[config.mk]
export PLATFORM = asap7
export DESIGN_NAME = mmio_uart_dbg_master
export DESIGN_NICKNAME = d
export VERILOG_FILES = /design/src/rtl/mmio_uart_dbg_master.sv
export SDC_FILE = /design/constraint.sdc
export NUM_CORES = 1
export LEC_CHECK = 0
export ABC_CLOCK_PERIOD_IN_PS = 380
export BUFFER_PORTS_ARGS = -buffer_cell BUFx4_ASAP7_75t_R
export CAP_MARGIN = 15
export CORE_ASPECT_RATIO = 0.75
export CORE_MARGIN = 3
export CORE_UTILIZATION = 61
export CORNER = BC
export CTS_BUF_LIST = BUFx8_ASAP7_75t_R
export DETAILED_ROUTE_END_ITERATION = 10
export GPL_TIMING_DRIVEN = 1
export PLACE_DENSITY = 0.93
export SLEW_MARGIN = 20
export SYNTH_ARGS = -nofsm -noshare
export SYNTH_HDL_FRONTEND = slang
export SYNTH_SLANG_ARGS = --single-unit
[constraint.sdc]
# times in ps, capacitances in fF
create_clock -name clk -period 380 [get_ports clk]
set_input_delay 38 -clock clk [delete_from_list [all_inputs] [get_ports clk]]
set_output_delay 38 -clock clk [all_outputs]
set_load 1 [all_outputs]
[src/rtl/mmio_uart_dbg_master.sv]
// mmio_uart_dbg_master: UART byte-stream command decoder issuing single 32-bit FPro bus reads/writes
module mmio_uart_dbg_master #(
  parameter int TIMEOUT = 1_000_000
) (
  input  logic        clk,
  input  logic        reset,
  input  logic [7:0]  rx_data,
  input  logic        rx_empty,
  output logic        rd_uart,
  output logic [7:0]  tx_data,
  output logic        wr_uart,
  input  logic        tx_full,
  output logic        mmio_cs,
  output logic        mmio_wr,
  output logic        mmio_rd,
  output logic [20:0] mmio_addr,
  output logic [31:0] mmio_wr_data,
  input  logic [31:0] mmio_rd_data,
  output logic        busy,
  output logic        cmd_err
);
  localparam int TW = $clog2(TIMEOUT);
  typedef enum logic [2:0] {IDLE, ADDR, DATA, BUS, RESP} state_t;
  state_t state, state_n;
  logic is_wr, intake, pop, push, tmo_hit, cmd_ok, filler;
  logic [2:0] cnt;
  logic [TW-1:0] tmo;
  logic [20:0] addr_sr;
  logic [23:0] data_sr;
  logic [31:0] resp;
  assign intake = state == IDLE || state == ADDR || state == DATA;
  assign pop = intake && !rx_empty && !reset;
  assign push = state == RESP && !tx_full && !reset;
  assign cmd_ok = rx_data == 8'h57 || rx_data == 8'h52;
  assign filler = rx_data == 8'h0A || rx_data == 8'h0D;
  assign tmo_hit = (state == ADDR || state == DATA) && rx_empty && tmo == TW'(TIMEOUT - 1);
  assign rd_uart = pop;
  assign wr_uart = push;
  assign tx_data = resp[31:24];
  assign mmio_cs = state == BUS && !reset;
  assign mmio_wr = mmio_cs && is_wr;
  assign mmio_rd = mmio_cs && !is_wr;
  assign busy = state != IDLE;
  always_comb begin
    state_n = state;
    case (state)
      IDLE: state_n = (!pop || filler) ? IDLE : cmd_ok ? ADDR : RESP;
      ADDR: state_n = (pop && cnt == 3'd2) ? (is_wr ? DATA : BUS) : tmo_hit ? IDLE : ADDR;
      DATA: state_n = (pop && cnt == 3'd3) ? BUS : tmo_hit ? IDLE : DATA;
      BUS:  state_n = RESP;
      RESP: state_n = (push && cnt == 3'd1) ? IDLE : RESP;
      default: state_n = IDLE;
    endcase
  end
  always_ff @(posedge clk) begin
    if (reset) begin
      state <= IDLE;
      cnt <= '0;
      tmo <= '0;
      is_wr <= 1'b0;
      addr_sr <= '0;
      data_sr <= '0;
      resp <= '0;
      mmio_addr <= '0;
      mmio_wr_data <= '0;
      cmd_err <= 1'b0;
    end else begin
      state <= state_n;
      cmd_err <= (state == IDLE && pop && !filler && !cmd_ok) || tmo_hit;
      tmo <= (pop || !(state == ADDR || state == DATA)) ? '0 : tmo + 1'b1;
      case (state)
        IDLE: if (pop) begin
          is_wr <= rx_data == 8'h57;
          cnt <= cmd_ok ? 3'd0 : 3'd1;
          if (!cmd_ok && !filler) resp <= {8'h3F, 24'h0};
        end
        ADDR: if (pop) begin
          addr_sr <= {addr_sr[12:0], rx_data};
          cnt <= cnt == 3'd2 ? 3'd0 : cnt + 3'd1;
          if (cnt == 3'd2 && !is_wr) mmio_addr <= {addr_sr[12:0], rx_data};
        end
        DATA: if (pop) begin
          data_sr <= {data_sr[15:0], rx_data};
          cnt <= cnt + 3'd1;
          if (cnt == 3'd3) begin
            mmio_addr <= addr_sr;
            mmio_wr_data <= {data_sr, rx_data};
          end
        end
        BUS: begin
          resp <= is_wr ? {8'h4B, 24'h0} : mmio_rd_data;
          cnt <= is_wr ? 3'd1 : 3'd4;
        end
        RESP: if (push) begin
          resp <= {resp[23:0], 8'h0};
          cnt <= cnt - 3'd1;
        end
        default: ;
      endcase
    end
  end
endmodule

Yosys cells after proc, flatten, opt, wreduce, memory -nomap -nowiden
Cells that the tools add are included.
{"block": "classes", "eq_ne": 19, "bitwise_logic": 0, "div_mod_pow": 0, "magnitude_cmp": 0, "reduce_logical": 46, "add_sub_neg": 3, "n_mux": 27, "shift": 0, "multipliers": 0}
{"op": "2-to-1 mux 32 bit", "count": 4}
{"op": "one-hot mux 32 bit (3 select lines)", "count": 1}
{"op": "2-to-1 mux 21 bit", "count": 4}
{"op": "one-hot mux 21 bit (2 select lines)", "count": 1}
{"op": "one-hot mux 3 bit (5 select lines)", "count": 2}
{"op": "2-to-1 mux 3 bit", "count": 9}
{"op": "adder 20 x 1 -> 20 bit, second input constant", "count": 1}
{"op": "equality test 20 bit, second input constant", "count": 1}
{"op": "logical AND 1 bit", "count": 17}
{"op": "equality test 8 x 4 -> 1 bit, second input constant", "count": 2}
{"op": "equality test 8 x 7 -> 1 bit, second input constant", "count": 2}
{"op": "equality test 3 x 2 -> 1 bit, second input constant", "count": 4}
{"op": "AND reduction 5 bit", "count": 2}
{"op": "logical NOT 1 bit", "count": 8}
{"op": "logical OR 1 bit", "count": 8}
{"op": "!= test 2 bit, second input constant", "count": 4}
{"op": "equality test 3 x 1 -> 1 bit, second input constant", "count": 2}
{"op": "2-to-1 mux 2 bit", "count": 3}
{"op": "!= test 2 x 1 -> 1 bit, second input constant", "count": 3}
{"op": "AND reduction 2 bit", "count": 3}
{"op": "nonzero test 3 bit", "count": 2}
{"op": "nonzero test 5 bit", "count": 1}
{"op": "AND reduction 4 bit", "count": 1}
{"op": "adder 3 x 1 -> 3 bit, second input constant", "count": 1}
{"op": "7 further kinds", "count": 9}
{"block": "word_totals", "ff_bits": 158, "n_memories": 0, "rom_bits": 0, "word_cells": 105, "out_inout_bits": 68, "input_bits": 44, "latchBits": 0, "mem_bits_rw": 0}

Logic depth before layout (Yosys ltp)
Gate-level depths: netlist of the first run.
{"block": "logic_depth", "depth_word": 9, "ltp_mapped": 8, "mapped_depth_nobuf": 5}

Worst setup path before layout of the first run
Ideal clock, no wire load.
{"block": "synth_timing", "path_kind": "reg2reg", "startpoint": "register state[2]", "endpoint": "register resp[16]", "slack_ps": 164.9, "t_required_ps": 364.8, "t_arrival_ps": 199.9, "setup_ps": 15.2, "stages_incl_launch_ff": 8, "n_path_buf": 3, "period_less_slack_ps": 215.1, "path_cell_list": "DFFHQNx1 -> BUFx2 -> AND2x2 -> OA22x2 -> BUFx3 -> AOI21x1 -> BUFx2 -> OA211x2"}
{"block": "synth_via", "elab_chain_len": 7, "word_cells_on_any_way": 17, "cone_classes": "eq/ne (7); mux (1); reduce/logical (9)"}
{"item": "start, declared", "line_no": "24", "source": "state_t state, state_n;"}
{"item": "start signal, assigned", "line_no": "68", "source": "state <= state_n;"}
{"item": "equality test 3 x 1 -> 1 bit or logical NOT 3 bit (tied branches)", "line_no": "31, 71"}
{"item": "logical OR 1 bit (2 in a row)", "line_no": "31", "source": "assign intake = state == IDLE || state == ADDR || state == DATA;"}
{"item": "logical AND 1 bit (2 in a row)", "line_no": "32", "source": "assign pop = intake && !rx_empty && !reset;"}
{"item": "!= test 2 bit (no source line)"}
{"item": "AND reduction 4 bit (no source line)"}
{"item": "end signal, assigned", "line_no": "75", "source": "if (!cmd_ok && !filler) resp <= {8'h3F, 24'h0};"}
{"item": "end signal, assigned", "line_no": "91", "source": "resp <= is_wr ? {8'h4B, 24'h0} : mmio_rd_data;"}
{"item": "end signal, assigned", "line_no": "95", "source": "resp <= {resp[23:0], 8'h0};"}
{"item": "end, declared", "line_no": "30", "source": "logic [31:0] resp;"}
Several ways; a longest one is shown, not always the timed one.
A chain may end at the register's enable or synchronous reset.

Final worst setup path of the first run
{"block": "layout_timing", "startpoint": "register state[2]", "endpoint": "register mmio_addr[15]"}
{"block": "layout_via", "elab_chain_len": 7, "word_cells_on_any_way": 14, "cone_classes": "eq/ne (6); mux (1); reduce/logical (7)"}
{"item": "equality test 3 x 1 -> 1 bit or logical NOT 3 bit (tied branches)", "line_no": "31, 71"}
{"item": "logical OR 1 bit (2 in a row)", "line_no": "31"}
{"item": "logical AND 1 bit (2 in a row)", "line_no": "32"}
{"item": "!= test 2 bit (no source line)"}
{"item": "AND reduction 5 bit (no source line)"}
{"item": "end signal, assigned", "line_no": "80", "source": "if (cnt == 3'd2 && !is_wr) mmio_addr <= {addr_sr[12:0], rx_data};"}
{"item": "end signal, assigned", "line_no": "86", "source": "mmio_addr <= addr_sr;"}
{"item": "end, declared", "line_no": "16", "source": "output logic [20:0] mmio_addr,"}
Several ways; a longest one is shown, not always the timed one.

==> run summary, run 1 <==
Synth Cell Area - 111 um2
Hold WC Path Type - input pin to register
Chip width - 21.6 um
CTS Hold Bufs - 0
Post-placement cell count - 976
DR vias - 8,100
Initial Util - 63.0%
Worst hold start - mmio_rd_data[29]
Number of port buffers - 111
Tcrit/Tclk final - 81.1%
Non-Filler Instances - 1,008
CTS tree - done
Setup TNS - 0 ps
Worst R2R Path Depth - 6
Share of flip-flops with an asynchronous set or reset - 0%
I/O Pins - 112
Drt initial violations - 265
Worst VDD drop - 0.00577 V
Worst-path clk slew - 14 ps
Yosys top cell by area - DFFHQNx1
Antenna Diode Count - 0
Setup slack, reg-to-reg - 72 ps
Layout cell share with drive strength beyond 1 - 41.0%
Avg Inst Size Synth - 0.131 um2
Worst endpoint required time - 419 ps
Fin. Hold Viols - 0
Ys Warns - 1
Die height - 17.7 um
# clock sinks - 158
Pins Over Slew Limit - 0
Root Driver - BUFx8
WL/cell - 2.38 um
Net Sw Power - 0.000327 W
Synth cell types - 35
Final Hold Slack - 11.7 ps
Synth top area share - 41.5%
Setup Buffers After CTS - 0
DRT Wirelength - 2400 um
Core area - 176 um2
Fraction of the mapped netlist area in compound gates - 26.4%
Clk pwr share - 40.1%
Post-synthesis instance total - 850
Total GRT Usage - 7.38%
Min Tclk post-route - 308 ps
Clk Latency, worst-skew pair - 49 ps
Seq/Total Area, Yosys - 41.5%
#FFs+latches synth - 158
Die area - 382 um2
Post-CTS sizing - 0
Remaining global-route overflow - 0
1st-pass router iterations - 4
Area growth syn-to-layout - 12.4%
Slew at the pin with the worst max-slew slack - 220 ps
H-tree Lvls - 4
Max Freq - 3.24 GHz
Skew final - 4.30 ps
Nature of the critical path startpoint - register
Hold Path Stages - 3
CP max FO - 22
Nature of the critical path endpoint - register
Residual DRC - 0
CTS Buffer Depth - 2
Final Power - 0.00128 W
Comb pwr share - 8.9%
Sw frac - 25.6%
Post-synthesis xor/xnor area fraction - 1.30%
Syn Nets - 894
Pwr dens - 10,200 mW/mm2
Final setup viols - 0
P_int - 0.000952 W
CP Class - register to register
Top FF cell, synth - DFFHQNx1
Fill cell count - 742
Sequential share of power - 50.9%
Hold endpoint - resp[29]$_SDFFE_PP0P_
CTS Buf Count - 17
RePlAce Congestion - 0.553
Critical R2R Capture - mmio_addr[15]$_SDFFE_PP0P_
Maxcap violations - 0
Site Rows - 42
Adder-Cell Fraction of Synth Area - 0%
Relative slew slack - 31.3%
Pin count of the biggest net entering global routing - 117
Pleak - 82.2 nW
Final core occ - 70.8%
Worst R2R Start - state[2]$_SDFF_PP0_
Status - completed
Final nets - 955
HPWL Detailed - 1700 um
RSZ-0062 raised after global routing - false
Most frequent cells after synthesis - DFFHQNx1, INVx1, OA211x2
Global-route wire length before repair - 3710 um
Most common cell in the synthesized netlist - DFFHQNx1
Simple-Gate Fraction of Synth Area - 20.1%
Largest family of logic cells by synthesized area - compound AO/OA/AOI/OAI gates
CP arrival - 347 ps
Ranking of synthesized cells by area - DFFHQNx1, OA211x2, INVx1
Antenna Violating Nets Remaining - 0
Vias in the first global route - 7,183
Via/cell ratio - 8.04
worst max path at each step:
stage	endpoint	startpoint	cells past startpoint
finish	mmio_addr[15]$_SDFFE_PP0P_	state[2]$_SDFF_PP0_	6
detailed placement	mmio_addr[15]$_SDFFE_PP0P_	state[2]$_SDFF_PP0_	6
floorplan	resp[16]$_SDFFE_PP0P_	state[2]$_SDFF_PP0_	7
global route	mmio_addr[15]$_SDFFE_PP0P_	state[2]$_SDFF_PP0_	6
global placement	mmio_addr[7]$_SDFFE_PP0P_	state[2]$_SDFF_PP0_	6
CTS	mmio_rd	state[1]$_SDFF_PP0_	4
area by class of cell:
cell class / count / area, um2 / share of cell area, %
multi-input cells: 481 / 53.0 / 42.5
flip-flops and latches: 158 / 46.1 / 36.9
repair buffers: 122 / 12.3 / 9.89
inverters: 131 / 5.74 / 4.60
clock buffers: 19 / 3.32 / 2.66
well taps: 84 / 2.45 / 1.96
clock inverters: 13 / 1.88 / 1.51
state kept, by name, summed over array words and instances, names as in the netlist:
name	cells
cnt	3
tmo	20
addr_sr	21
mmio_wr_data	32
is_wr	1
data_sr	24
cmd_err	1
resp	32
state	3
mmio_addr	21
logic make-up after synthesis:
group                     after synthesis
and+or+nand+nor                       244
AOI/OAI and AO/OA                     228
DFF                                   158
buffers and inverters                 211
xor gates and xnor gates                9
layer usage:
layer  GRT usage [%]  wire length [um]  share of wire [%]  up-vias
M1                 -                 -                  -     3057
M2              16.6               850                 35     4293
M3              13.0              1060                 44      627
M4              3.17               329                 14      123
M5              3.57               158                6.6        0
M6                 0                 0                  0        0
M7                 0                 0                  0        -
stage by stage:
| step | setup WS (ps) | instance area [um2] |
|---|---|---|
| floorplan | 165 | 111 |
| global placement | 81.7 | 120 |
| detailed placement | 80.1 | 120 |
| CTS | 77.5 | 125 |
| global route | 66.0 | 125 |
| finish | 71.7 | 125 |
power groups by stage:
stage | combinational, W | sequential [W] | clock, W
floorplan | 0.0000898 | 0.000669 | 0
global placement | 0.000112 | 0.000672 | 0
detailed placement | 0.000113 | 0.000672 | 0
CTS | 0.000113 | 0.000652 | 0.000514
global route | 0.000118 | 0.000652 | 0.000533
finish | 0.000114 | 0.000652 | 0.000514
cell usage in the layout, fill, tap and decap left out, types with 21 or more instances in the layout:
cell type / instances
OA21x2: 26
NAND2x1: 62
AO32x1: 21
OR4x1: 27
DFFHQNx1: 158
OAI21x1: 23
NOR2x1: 22
BUFx4: 111
INVx1: 130
AND3x1: 24
AND2x2: 50
OA211x2: 109
OR3x1: 35
critical path, stage by stage, from the launching register on:
cell and delay (ps):
DFFHQNx1 70, INVx1 17, BUFx3 26, OR4x1 34
AO221x2 50, NOR2x1 59, OA211x2 33
Note: power is estimated with default switching activity, not from simulation.
==> run 2, diff against run 1 <==
--- a/config.mk
+++ b/config.mk
@@ -5,17 +5,18 @@
 export SDC_FILE = /design/constraint.sdc
 export NUM_CORES = 1
 export LEC_CHECK = 0
-export ABC_CLOCK_PERIOD_IN_PS = 380
+export ABC_AREA = 1
+export ABC_CLOCK_PERIOD_IN_PS = 280
 export BUFFER_PORTS_ARGS = -buffer_cell BUFx4_ASAP7_75t_R
 export CAP_MARGIN = 15
 export CORE_ASPECT_RATIO = 0.75
 export CORE_MARGIN = 3
-export CORE_UTILIZATION = 61
+export CORE_UTILIZATION = 55
 export CORNER = BC
 export CTS_BUF_LIST = BUFx8_ASAP7_75t_R
 export DETAILED_ROUTE_END_ITERATION = 10
 export GPL_TIMING_DRIVEN = 1
-export PLACE_DENSITY = 0.93
+export PLACE_DENSITY = 0.88
 export SLEW_MARGIN = 20
 export SYNTH_ARGS = -nofsm -noshare
 export SYNTH_HDL_FRONTEND = slang
==> constraint.sdc (replaced) <==
# times in ps, capacitances in fF
create_clock -name clk -period 280 [get_ports clk]
set_input_delay 28 -clock clk [delete_from_list [all_inputs] [get_ports clk]]
set_output_delay 28 -clock clk [all_outputs]
set_load 1 [all_outputs]
==> run summary, run 2 <==
Status - completed
Seq/Total Area, Yosys - 37.5%
Clk pwr share - 42.3%
Hold endpoint - addr_sr[7]$_SDFFE_PP0P_
Top FF cell, synth - DFFHQNx1
Root Driver - BUFx8
Share of flip-flops with an asynchronous set or reset - 0%
Uppermost routed layer - M5
Nature of the critical path endpoint - output pin
Synth cell types - 35
Global-route wire length before repair - 3930 um
Pwr dens - 13,000 mW/mm2
H-tree Lvls - 4
Min Tclk post-route - 260 ps
CP Cell Sequence - NAND2x1, NOR2x1, NAND2x1, NOR2x1, BUFx4
P_int - 0.00127 W
Pins Over Slew Limit - 0
M3 wire length - 1180 um
Comb pwr share - 10.4%
Worst R2R Path Depth - 8
Setup slack, reg-to-reg - 32 ps
CTS Buf Count - 17
Sw frac - 30.4%
1st-pass router iterations - 4
Most common cell after layout, fill and taps aside - INVx1
Ranking of synthesized cells by area - DFFHQNx1, AOI21x1, OAI21x1
Worst hold start - rx_data[7]
Worst VDD drop - 0.00491 V
RePlAce Congestion - 0.532
RSZ-0062 raised after global routing - false
Worst-path clk slew - 17 ps
M2 Routed Length - 944 um
CTS Buffer Depth - 2
DR vias - 8,252
Fill cell count - 1,031
HPWL Detailed - 1900 um
Setup ws final - 19.8 ps
Tcrit/Tclk final - 92.9%
Remaining global-route overflow - 0
Die height - 18.9 um
Fin. Hold Viols - 0
Hold WC Path Type - input pin to register
Nature of the critical path startpoint - register
Chip width - 23.3 um
Final nets - 1,114
Ys Warns - 1
Initial Util - 56.2%
#FFs+latches synth - 158
Critical R2R Capture - resp[1]$_SDFFE_PP0P_
Final setup viols - 0
CTS tree - done
Post-CTS sizing - 0
Top flop regs - mmio_wr_data: 32 flops, resp: 32 flops, data_sr: 24 flops
Core area - 219 um2
Via/cell ratio - 7.01
Layout cell share with drive strength beyond 1 - 23.5%
Worst endpoint required time - 252 ps
Drt initial violations - 148
Residual DRC - 0
Hold Path Stages - 2
Die area - 440 um2
Maxcap violations - 0
Post-synthesis instance total - 974
DRT Wirelength - 2480 um
Max Freq - 3.84 GHz
Antenna Violating Nets Remaining - 0
Total GRT Usage - 6.83%
Net Sw Power - 0.000556 W
Area growth syn-to-layout - 14.6%
I/O Pins - 112
Avg Inst Size Synth - 0.126 um2
Pin count of the biggest net entering global routing - 67
DP Worst Slack - 36.8 ps
CP max FO - 11
Final Power - 0.00182 W
M4 WL - 227 um
Syn Nets - 1,018
Max incr delay on CP - 57 ps
Relative slew slack - 37.4%
Synth Cell Area - 123 um2
CP arrival - 232 ps
# clock sinks - 158
Antenna Diode Count - 0
Final core occ - 64.3%
Most frequent cells in the layout - INVx1, DFFHQNx1, BUFx4, AOI21x1, OAI21x1
WL/cell - 2.11 um
Sequential share of power - 47.3%
Slew at the pin with the worst max-slew slack - 200 ps
Worst R2R Start - state[1]$_SDFF_PP0_
Pleak - 88.1 nW
Number of port buffers - 111
Critical Path Slowest Stage Cell - DFFHQNx1
Clk Latency, worst-skew pair - 50 ps
Setup TNS - 0 ps
Yosys top cell by area - DFFHQNx1
Vias in the first global route - 7,730
Site Rows - 47
Most frequent cells after synthesis - INVx1, DFFHQNx1, AOI21x1
Skew final - 3.83 ps
CP Class - register to output pin
Final Hold Slack - 3.61 ps
Synth top area share - 37.5%
Most common cell in the synthesized netlist - INVx1
-- run 2: changes by cell type in the layout (fill, tap and decap cells not counted), moves of 18 or more --
cell / previous run / this run
AND2x2: 50 / 14
AO211x2: 18 / 0
AO21x1: 8 / 67
AO32x1: 21 / 1
AOI21x1: 2 / 105
INVx1: 130 / 168
NAND3x1: 1 / 54
NOR2x1: 22 / 61
OA211x2: 109 / 2
OAI21x1: 23 / 76
OR3x1: 35 / 1
OR4x1: 27 / 4
-- run 2: critical path: cells and delay by family (launching register included) --
family	cells	cell delay [ps]
buffers and inverters	1	23
flip-flops	1	57
AND/OR/NAND/NOR	4	98
-- run 2: worst max-delay path by stage --
stage	start	endpoint	slack (ps)	depth (start not counted)
CTS	state[2]$_SDFF_PP0_	mmio_rd	20	5
finish	state[2]$_SDFF_PP0_	mmio_rd	20	5
floorplan	state[2]$_SDFF_PP0_	mmio_addr[18]$_SDFFE_PP0P_	64	9
global route	state[2]$_SDFF_PP0_	mmio_rd	10	5
detailed placement	reset	mmio_wr_data[1]$_SDFFE_PP0P_	37	7
global placement	reset	mmio_wr_data[7]$_SDFFE_PP0P_	42	7
-- run 2: cell type report --
class	instances	area (um2)	area share, %
clock buffer	17	2.97	2.11
clock inverter	15	3.30	2.34
inverter	175	7.80	5.55
multi-input combinational	573	63.4	45.1
sequential	158	46.1	32.8
tap	94	2.74	1.95
timing repair buffer	145	14.4	10.2
-- run 2: cells by family after synthesis --
family / share of synthesized area (%)
AOI/OAI and AO/OA: 29.4
and+or+nand+nor: 21.5
buffers and inverters: 10.8
DFF: 37.5
xor gates and xnor gates: 0.784
-- run 2: metrics by stage --
| step | instances | instance area, um2 |
|---|---|---|
| after floorplan | 974 | 123 |
| after global placement | 1133 | 133 |
| after detailed placement | 1133 | 133 |
| after CTS | 1175 | 140 |
| after global routing | 1177 | 141 |
| final | 1177 | 141 |
-- run 2: routing by layer --
metal | vias to the layer above | GRT usage [%]
M1 | 3344 | -
M2 | 4394 | 15.1
M3 | 408 | 13.2
M4 | 106 | 2.42
M5 | 0 | 2.54
M6 | 0 | 0
M7 | - | 0
-- run 2: power groups by stage --
stage	Combinational, W	Sequential [W]	Clock, W
2_1_floorplan	0.000148	0.000891	0
3_3_place_gp	0.000184	0.000894	0
3_5_place_dp	0.000185	0.000894	0
4_1_cts	0.000188	0.000864	0.000776
5_1_grt	0.000198	0.000863	0.000803
6_report	0.000190	0.000863	0.000772
-- run 2: repair_timing --
| item | in CTS | in global routing |
|---|---|---|
| hold endpoints to repair | 11 | 2 |
| hold buffers | 10 | 2 |
| setup buffers | 0 | 0 |
==> run 3, diff against run 2 <==
--- a/config.mk
+++ b/config.mk
@@ -17,6 +17,7 @@
 export DETAILED_ROUTE_END_ITERATION = 10
 export GPL_TIMING_DRIVEN = 1
 export PLACE_DENSITY = 0.88
+export SETUP_SLACK_MARGIN = 20.0
 export SLEW_MARGIN = 20
 export SYNTH_ARGS = -nofsm -noshare
 export SYNTH_HDL_FRONTEND = slang
==> run summary, run 3 (same netlist as run 2, synthesis figures left out) <==
Status - completed
Maxcap violations - 0
HPWL Detailed - 1900 um
CP arrival - 295 ps
Min Tclk post-route - 248 ps
DRT Wirelength - 2480 um
Worst VDD drop - 0.00491 V
Fill cell count - 1,032
Site Rows - 47
Antenna Violating Nets Remaining - 0
Number of port buffers - 111
Buffers and inverters on the worst path - 2
RSZ-0062 raised after global routing - false
Critical Path Slowest Stage Cell - DFFHQNx1
CP Cell Sequence - AND2x4, NAND2x2, NOR2x1, NOR2x2, INVx4, OAI21x1, AOI21x1, BUFx2
Pleak - 88.3 nW
CTS tree - done
Pin count of the biggest net entering global routing - 67
DR vias - 8,256
H-tree Lvls - 4
Chip width - 23.3 um
Setup Buffers After CTS - 0
Core area - 219 um2
1st-pass router iterations - 4
Residual DRC - 0
Tcrit/Tclk final - 88.5%
Pins Over Slew Limit - 0
Area growth syn-to-layout - 14.7%
CTS Buffer Depth - 2
Final nets - 1,114
Vias in the first global route - 7,741
Slew at the pin with the worst max-slew slack - 225 ps
Antenna Diode Count - 0
Nature of the critical path startpoint - register
CP Class - register to register
Fin. Hold Viols - 0
Max Freq - 4.04 GHz
Final Power - 0.00183 W
Max incr delay on CP - 54 ps
Initial Util - 56.2%
Die area - 440 um2
Worst endpoint required time - 327 ps
I/O Pins - 112
Layout cell share with drive strength beyond 1 - 23.7%
Final core occ - 64.4%
RePlAce Congestion - 0.532
Nature of the critical path endpoint - register
Hold WC Path Type - input pin to register
Setup TNS - 0 ps
Most frequent cells in the layout - INVx1, DFFHQNx1, BUFx4, AOI21x1, OAI21x1
Pwr dens - 13,000 mW/mm2
Worst-path clk slew - 17 ps
Die height - 18.9 um
CTS Buf Count - 17
Skew final - 3.83 ps
WL/cell - 2.11 um
Remaining global-route overflow - 0
Clk Latency, worst-skew pair - 50 ps
Top flop regs - mmio_wr_data: 32 flops, resp: 32 flops, data_sr: 24 flops
Drt initial violations - 155
Root Driver - BUFx8
Relative slew slack - 29.8%
Global-route wire length before repair - 3930 um
# clock sinks - 158
Final setup viols - 0
Via/cell ratio - 7.01
CP max FO - 32
Total GRT Usage - 6.84%
Most common cell after layout, fill and taps aside - INVx1
CP top delay family - simple AND/OR/NAND/NOR gates
[run 3: changes by cell type in the layout (fill, tap and decap cells not counted)]
cell	previous run	this run
BUFx3	18	17
DFFHQNx2	0	1
NAND2x2	4	5
BUFx6f	4	5
NAND2x1	63	62
DFFHQNx1	158	157
[run 3: final timing paths]
check,startpoint,to,slack [ps],depth (start not counted)
hold / removal,rx_data[7],addr_sr[7]$_SDFFE_PP0P_,4,2
hold reg to reg,addr_sr[11]$_SDFFE_PP0P_,addr_sr[19]$_SDFFE_PP0P_,32,1
setup reg to reg,state[1]$_SDFF_PP0_,resp[1]$_SDFFE_PP0P_,32,8
setup / recovery,state[1]$_SDFF_PP0_,resp[1]$_SDFFE_PP0P_,32,8
[run 3: report_power, final]
| group | total, W | internal, W | switching [W] |
|---|---|---|---|
| registers | 0.000863 | 0.000857 | 0.00000632 |
| clock network | 0.000772 | 0.000340 | 0.000432 |
| logic | 0.000190 | 0.0000730 | 0.000117 |
[run 3: metrics by stage]
step | std cells | worst slack [ps] | area, um2 | hold WS, ps
final | 1177 | 32.2 | 141 | 3.58
after global routing | 1177 | 23.1 | 141 | 0.770
after CTS | 1175 | 20.9 | 141 | 0.548
after detailed placement | 1133 | 36.8 | 133 | 35.6
after global placement | 1133 | 42.2 | 133 | 35.1
after floorplan | 974 | 63.8 | 123 | 31.6
[run 3: per-layer routing]
metal | vias up | wire, um | GRT usage [%] | share of wire, %
M1 | 3344 | - | - | -
M2 | 4407 | 952 | 15.1 | 38
M3 | 399 | 1180 | 13.2 | 48
M4 | 106 | 219 | 2.42 | 8.8
M5 | 0 | 130 | 2.54 | 5.2
M6 | 0 | 0 | 0 | 0
M7 | - | 0 | 0 | 0
[run 3: repair_timing]
action / in CTS / in global routing
resized for setup: 1 / 3
hold buffers: 10 / 2
setup endpoints to repair: 1 / 1
hold endpoints to repair: 11 / 2
cloned: 0 / 0
[run 3: cell type report]
type,instances,area [um2],share of cell area (%)
Timing Repair Buffer,145,14.4,10.2
Clock inverter,15,3.30,2.34
Inverter,175,7.80,5.54
Clock buffer,17,2.97,2.11
Tap cell,94,2.74,1.95
Sequential cell,158,46.1,32.7
Multi-Input combinational cell,573,63.5,45.1
[run 3: worst register-to-register path: cells and delay by family (launching register included)]
kind,cells,stage delay (ps)
AOI/OAI and AO/OA,2,41
DFF,1,54
buffers and inverters,2,61
and+or+nand+nor,4,90
